**src/rtl/instr_issue.sv**
```systemverilog
// instr_issue: instruction memory, PC stepping and RAW-scoreboarded valid/ready issue to the regfile decode port
module instr_issue #(
  parameter int          IMEM_DEPTH = 64,
  parameter logic [31:0] PC_RESET   = 32'h0
) (
  input  logic                          clock,
  input  logic                          reset,
  input  logic                          load_en,
  input  logic [$clog2(IMEM_DEPTH)-1:0] load_addr,
  input  logic [31:0]                   load_data,
  input  logic                          start,
  output logic [31:0]                   instruction,
  output logic                          issue_valid,
  input  logic                          issue_ready,
  input  logic                          wb_valid,
  input  logic [4:0]                    wb_rd,
  output logic [31:0]                   pc,
  output logic                          busy,
  output logic                          halted
);
  localparam int          AW      = $clog2(IMEM_DEPTH);
  localparam logic [31:0] PC_MASK = 32'(IMEM_DEPTH * 4 - 1);
  localparam logic [31:0] ECALL   = 32'h0000_0073;
  typedef enum logic [2:0] {IDLE, FETCH, ISSUE, STALL, HALT} state_t;
  state_t      state, state_next;
  logic [31:0] imem [IMEM_DEPTH];
  logic [31:0] pending, pending_next, pc_next, pc_inc, instr_next, word;
  logic [AW-1:0] rd_idx;
  logic        xfer, writes_rd, loadable;
  function automatic logic hazard(input logic [31:0] p, input logic [4:0] a, input logic [4:0] b);
    return p[a] | p[b];
  endfunction
  assign xfer      = state == ISSUE && issue_ready;
  assign loadable  = state == IDLE || state == HALT;
  assign pc_inc    = (pc + 32'd4) & PC_MASK;
  assign rd_idx    = state == FETCH ? pc[2 +: AW] : pc_inc[2 +: AW];
  assign word      = imem[rd_idx];
  assign writes_rd = instruction[11:7] != 5'd0 &&
                     instruction[6:0] inside {7'b0110011, 7'b0010011, 7'b0110111, 7'b0010111, 7'b0000011};
  always_comb begin
    pending_next = pending;
    if (wb_valid) pending_next[wb_rd] = 1'b0;
    if (xfer && writes_rd) pending_next[instruction[11:7]] = 1'b1;
    pending_next[0] = 1'b0;
  end
  // A newly captured instruction is checked against the scoreboard as it will
  // stand after this edge, so issue_valid never rises for a hazardous word.
  always_comb begin
    state_next = state;
    pc_next    = pc;
    instr_next = instruction;
    case (state)
      IDLE, HALT: if (start) begin
        state_next = FETCH;
        pc_next    = PC_RESET;
      end
      FETCH: begin
        instr_next = word;
        state_next = hazard(pending_next, word[19:15], word[24:20]) ? STALL : ISSUE;
      end
      ISSUE: if (xfer) begin
        if (instruction == ECALL) state_next = HALT;
        else begin
          pc_next    = pc_inc;
          instr_next = word;
          state_next = hazard(pending_next, word[19:15], word[24:20]) ? STALL : ISSUE;
        end
      end
      STALL: state_next = hazard(pending, instruction[19:15], instruction[24:20]) ? STALL : ISSUE;
      default: state_next = IDLE;
    endcase
  end
  always_ff @(posedge clock) begin
    if (reset) begin
      state       <= IDLE;
      pc          <= PC_RESET;
      instruction <= '0;
      pending     <= '0;
    end else begin
      state       <= state_next;
      pc          <= pc_next;
      instruction <= instr_next;
      pending     <= pending_next;
    end
  end
  always_ff @(posedge clock) if (load_en && loadable) imem[load_addr] <= load_data;
  assign issue_valid = state == ISSUE;
  assign busy        = state == FETCH || state == ISSUE || state == STALL;
  assign halted      = state == HALT;
endmodule

```
**config.mk**
```make
export PLATFORM = ihp-sg13g2
export DESIGN_NAME = instr_issue
export DESIGN_NICKNAME = d
export VERILOG_FILES = /design/src/rtl/instr_issue.sv
export SDC_FILE = /design/constraint.sdc
export NUM_CORES = 2
export LEC_CHECK = 0
export ABC_AREA = 1
export CORE_UTILIZATION = 35
export DETAILED_ROUTE_END_ITERATION = 6
export DONT_BUFFER_PORTS = 1
export HOLD_SLACK_MARGIN = 0.08
export PLACE_DENSITY = 0.5
export SYNTH_ARGS = -nofsm -noshare
export SYNTH_HDL_FRONTEND = slang
export SYNTH_SLANG_ARGS = --single-unit
```
**constraint.sdc**
```tcl
create_clock -name clock -period 2.45 [get_ports clock]
set_input_delay 0.49 -clock clock [delete_from_list [all_inputs] [get_ports clock]]
set_output_delay 0.49 -clock clock [all_outputs]
set_load 0.03 [all_outputs]
```
Word level (Yosys, flattened, before mapping)
Memory sizes are Yosys's and may differ from the RTL's.
Index checks and enable logic that the tools add are counted.

cells by class
  bitwise logic cells = 5
  $lt $le $gt $ge = 8
  add/sub/neg operators = 1
  equality and inequality tests = 13
  mux-type cells = 30
  reduce and logical (&&, ||, !) cells = 18

operators with widths
  operator                                                                 number
  32-bit 2-to-1 mux                                                        7
  32-bit one-hot mux with 2 select lines                                   2
  5-bit by 6-bit < comparator with 1-bit output (second input constant)    6
  32-bit AND                                                               1
  32-bit by 7-bit equality test with 1-bit output (second input constant)  1
  32-bit inverter                                                          1
  32-bit OR                                                                1
  1-bit binary-select mux with 5-bit select                                4
  7-bit by 5-bit equality test with 1-bit output (second input constant)   2
  7-bit by 6-bit equality test with 1-bit output (second input constant)   2
  3-bit one-hot mux with 4 select lines                                    1
  1-bit demux with 5-bit select                                            2
  5-bit by 1-bit >= comparator with 1-bit output (second input constant)   2
  1-bit 2-to-1 mux                                                         10
  5-bit nonzero test                                                       2
  3-bit 2-to-1 mux                                                         3
  8-bit by 3-bit adder with 8-bit output (second input constant)           1
  7-bit by 2-bit equality test with 1-bit output (second input constant)   1
  3-bit by 2-bit equality test with 1-bit output (second input constant)   2
  1-bit logical AND                                                        6
  6-bit 2-to-1 mux                                                         1
  2-bit inequality test (second input constant)                            2
  4-bit AND reduction                                                      1
  2-bit nonzero test                                                       2
  other kinds (9)                                                          12

word-level totals
  memories = 1
  bits in writable memories = 2048
  register bits after elaboration = 99
  word-level logic and storage cells = 81
  input port bits = 49
  output and inout port bits = 67

memory list
  name  words  bits a word  rd ports  clocked after memory_dff  write ports  RTL line  text
  imem  64     32           1         0                         1            26        logic [31:0] imem [IMEM_DEPTH];

Depth between registers and ports, before layout
  depth after elaboration = 16
  gate-level depth with buffers = 31
  gate-level depth less buffers = 27

Worst setup path before layout
No wires, ideal clock.

  path kind = flip-flop to flip-flop
  from = register pc[3]
  to = register instruction[7]
  path buffers = 13
  clock period less this slack = 2276 ps
  data required time = 2312 ps
  data arrival time = 2138 ps
  stages on the path, launching flop included = 24
  setup slack = 174 ps
  setup time = 138 ps
  cell sequence = dfrbpq_1 -> buf_4 -> nand3_1 -> buf_2 -> nand2_1 -> a21oi_2 -> buf_16 -> buf_16 -> buf_16 -> buf_16 -> buf_16 -> buf_16 -> buf_16 -> buf_16 -> buf_16 -> buf_16 -> buf_16 -> a21oi_1 -> o21ai_1 -> a21o_1 -> a22oi_1 -> a21o_1 -> nand2_1 -> a221oi_1

on the way
  cells in the longest elaborated chain, start to end = 6

RTL lines
  what                                      RTL line  text
  from (decl)                               17        output logic [31:0] pc,
  from (signal assigned)                    81        pc <= pc_next;
  8-bit by 3-bit adder with 8-bit output    35        assign pc_inc = (pc + 32'd4) & PC_MASK;
  6-bit 2-to-1 mux *                        36        assign rd_idx = state == FETCH ? pc[2 +: AW] : pc_inc[2 +: AW];
  memory 64 x 32 bit *                      n/a
  32-bit 2-to-1 mux                         62        if (instruction == ECALL) state_next = HALT;
  32-bit 2-to-1 mux                         61        ISSUE: if (xfer) begin
  32-bit one-hot mux with 2 select lines *  52        case (state)
  to (signal assigned)                      82        instruction <= instr_next;
  to (decl)                                 12        output logic [31:0] instruction,

Every way passes the cells marked *; elsewhere a longest branch is shown, timed or not. The select of a mux whose other input is x is not followed.
A chain may end at the register's enable or synchronous reset.

Worst setup path after layout
  from = register state[0]
  to = register state[0]

on the way
  cells in the longest elaborated chain, start to end = 11
  elaborated cells on any way between the ends = 23
  classes of those cells = 6 x eq/ne; 10 x mux; 1 x bitwise; 5 x reduce/logical; 1 x memory

RTL lines
  what                                                         RTL line  text
  from (decl)                                                  25        state_t state, state_next;
  from (signal assigned)                                       80        state <= state_next;
  branches (longest 11 deep; another with memory 64 x 32 bit)  n/a

Several ways; the timed one is not identified. The select of a mux whose other input is x is not followed.

==> metrics.md <==
| Metric | Value |
|---|---|
| Status | complete, but fails checks |
| Failing checks | negative setup slack |
| Die ar. | around 600000 um^2 |
| Final nets | about 16000 |
| Achievable Freq | 0.359 GHz |
| Top-area cell type share of the netlist area | 0.534 |
| Seq/Total Area, Yosys | 0.534 |
| Minimum clock period | 2.78 ns |
| Int Pwr | between 0.09 and 0.1 W |
| Pre-CTS setup slack | -0.853 ns |
| Tot GR Track Use | 0.105 |
| Net switching power | 0.0347 W |
| Static Leak | ~21000 nW |
| Most used DFF post-synth | dfrbpq_1 |
| Final Skew | 0.0163 ns |
| Initial Utilization | 0.352 |
| Fraction of layout instances using a drive strength above 1 | 0.127 |
| Setup Viol. Count Final | 7 |
| Number of synthesized register bits | 2120 |
| Hold_ws | between 0.2 and 0.3 ns |
| RSZ-0062 raised after global routing | yes |
| Placement Rows | 196 |
| Critical path class | flip-flop to flip-flop |
| Fin. max-slew vios | 0 |
| Sw Share | 0.269 |
| Warnings, synthesis | 1 |
| Initial antenna violation count | 21 |
| Total power | 0.129 W |
| Clock slew at reported path FFs | 0.02 ns |
| Worst path arrival time | 3.12 ns |
| Die Width | 780 um |
| H-tree levels | 6 |
| Synthesized area | approximately 190000 um^2 |
| Comb pwr share | 0.277 |
| Worst vdd ir | 38.0 mV |
| Pin count of the biggest net entering global routing | 51 |
| Clock buffer count from CTS | 338 |
| PnR worst setup slack | -0.334 ns |
| Max-cap violation count | 0 |
| Post-Route WL | 517000 um |
| Worst EP required | 2.79 ns |
| First-pass GRT wire length | between 700000 and 800000 um |
| P per Cell Area | around 530 nW/um^2 |
| Grt total ovfl | 0 |
| Hold/Removal Path Class | flip-flop to flip-flop |
| Max-fanout violation count | 0 |
| Placeable core area | around 550000 um^2 |
| Sequential Power Share | 0.452 |
| Yosys top cell by area | dfrbpq_1 |
| Vias per std cell | 5.74 |
| Tap Cells | 0 |
| CTS max path bufs | 4 |
| Placed cell count | about 15000 |
| CP max FO | 6 |
| Final ANT Viol Nets | 0 |
| Post-Synthesis Cells | 12100 |
| Crit start category | flip-flop |
| Detailed Route Iter0 Violations | between 4000 and 5000 |
| Post-Route Utilization | 0.442 |
| Most area-consuming cells after synthesis | dfrbpq_1 53%, o21ai_1 13%, nand2_1 9.1% |
| Fin. Hold Viols | 0 |
| Die height | 780 um |
| Post-Syn Area per Cell | 16.0 um^2 |
| Tightest Pin Transition | 0.659 ns |
| Clock sinks | 2120 |
| DRC viols | 0 |
| Synth-to-Final Area Change | 25.5% |
| CTS tree | done |
| DRT Pass-1 Iters | 5 |
| Worst slew margin relative to its limit | 0.737 |
| Clock power frac | 0.272 |
| Cell Count, Final, Fillers Out | between 15000 and 20000 |
| Skew-Pair Late Insertion Delay | between 0.4 and 0.5 ns |
| Top-level I/O count | 116 |
| CTS Root Cell | buf_16 |
| Port bufs | 0 |
| Worst setup EP type | flip-flop |
| Vias in the first global route | 91400 |
| Routed vias | between 90000 and 100k |
| RD Place Congestion | 0.459 |
| Hpwl dp | roughly 400000 um |
| Crit share post-route | 1.14 |
| Distinct cell type count after synthesis | 40 |
| Avg WL per Cell | 32.4 um |
[critical path: stages (launching register included)]
cell and delay [ns]:
dfrbpq_2 0.21, inv_8 0.03, nor2_2 0.07, nand2_2 0.09, nor2_2 0.08, inv_1 0.05, nand2_2 0.06, buf_8 0.09
buf_2 0.09, buf_8 0.09, buf_1 0.15, nand3_1 0.13, a21oi_2 0.08, o21ai_1 0.07, nand2_1 0.07, o21ai_1 0.08
buf_2 0.10, o21ai_1 0.39, buf_8 0.21, nand3_1 0.10, nand3_1 0.07, nand2_2 0.05, nor2b_1 0.08, nor2_2 0.05
nand2_2 0.04, nand2_2 0.05, a21oi_2 0.06
[cells in the mapped netlist (all sizes together) (4+ instances only)]
| cell type | number |
|---|---|
| mux2 | 5 |
| a221oi | 82 |
| nand3 | 834 |
| nor3 | 165 |
| nand2 | 2457 |
| and2 | 15 |
| a21oi | 971 |
| and3 | 11 |
| o21ai | 2746 |
| dfrbpq | 2120 |
| nor2 | 106 |
| nor4 | 4 |
| a22oi | 51 |
| buf | 1248 |
| xnor2 | 4 |
| nand2b | 508 |
| nand3b | 23 |
| a21o | 16 |
| inv | 736 |
| nor2b | 19 |
[power by group through the flow]
stage               registers (W)  clock network (W)  logic (W)
floorplan                  0.0579                  0     0.0233
global placement           0.0586                  0     0.0329
detailed placement         0.0587                  0     0.0329
CTS                        0.0583             0.0351     0.0348
global route               0.0588             0.0365     0.0394
finish                     0.0583             0.0351     0.0357
[final timing paths]
kind | cells past startpoint | from | to | slack, ns
hold / removal | 2 | imem[4][1] | imem[4][1] | 0.28
setup reg to reg | 26 | state[0] | state[0] | -0.33
setup / recovery | 26 | state[0] | state[0] | -0.33
hold reg to reg | 2 | imem[4][1] | imem[4][1] | 0.28
[placed cells by master (no fill, tap or decap), types with 5 or more instances in the layout]
cell,n
buf_16,505
buf_4,476
buf_1,1071
nand2_2,36
and3_1,11
a22oi_1,51
dlygate4sd3_1,6
o21ai_1,2746
tielo,26
mux2_1,5
nand3b_1,23
nand2_1,2421
a21oi_2,53
a21oi_1,918
a221oi_1,82
tiehi,2120
nor2b_1,15
nand3_1,834
nor2_2,13
dfrbpq_1,2118
inv_1,726
a21o_1,16
and2_1,13
nor3_2,65
buf_2,499
nor2_1,93
nand2b_1,506
nor3_1,100
buf_8,353
inv_2,6
[cells by family after synthesis]
group,count (synthesis),synth area share
flops,2120,0.534
mux,5,0.000467
xor+xnor,6,0.000448
simple gates,4146,0.171
other cells,2,0.0000747
compound gates,3866,0.184
buf+inv,1985,0.110
[flip-flops by register name, summed over array words and instances, names as in the netlist]
name / count
imem: 2048
pc: 6
pending: 31
state: 3
instruction: 32
[cell type report]
cell class	count	area, um^2
tie	2146	15600
timing repair buffer	2517	32700
antenna	1	5.44
clock buffer	393	17800
inverter	736	4050
sequential	2120	104000
multi-input combinational	8023	69900
fill	33300	308000
[routing by layer]
metal	track usage	routed length [um]
Metal5	0	155
Metal4	0.00125	14400
Metal2	0.236	253000
Metal3	0.187	249000
[per-stage QoR]
stage | TNS, ns | cell area [um^2]
2_1_floorplan | 0 | 210000
3_5_place_dp | -14.49 | 222000
6_report | -0.581 | 244000
3_3_place_gp | -5.98 | 222000
4_1_cts | -1.65 | 243000
5_1_grt | -5.46 | 244000
[what timing repair did]
action	4_1_cts	5_1_grt
hold buffers	4	2
endpoints found under the hold margin	54	3
resized for setup	311	195
setup buffers	48	18
pin swaps	97	122
endpoints found under the setup margin	32	33
No activity file was read; power rests on OpenSTA's default activity.
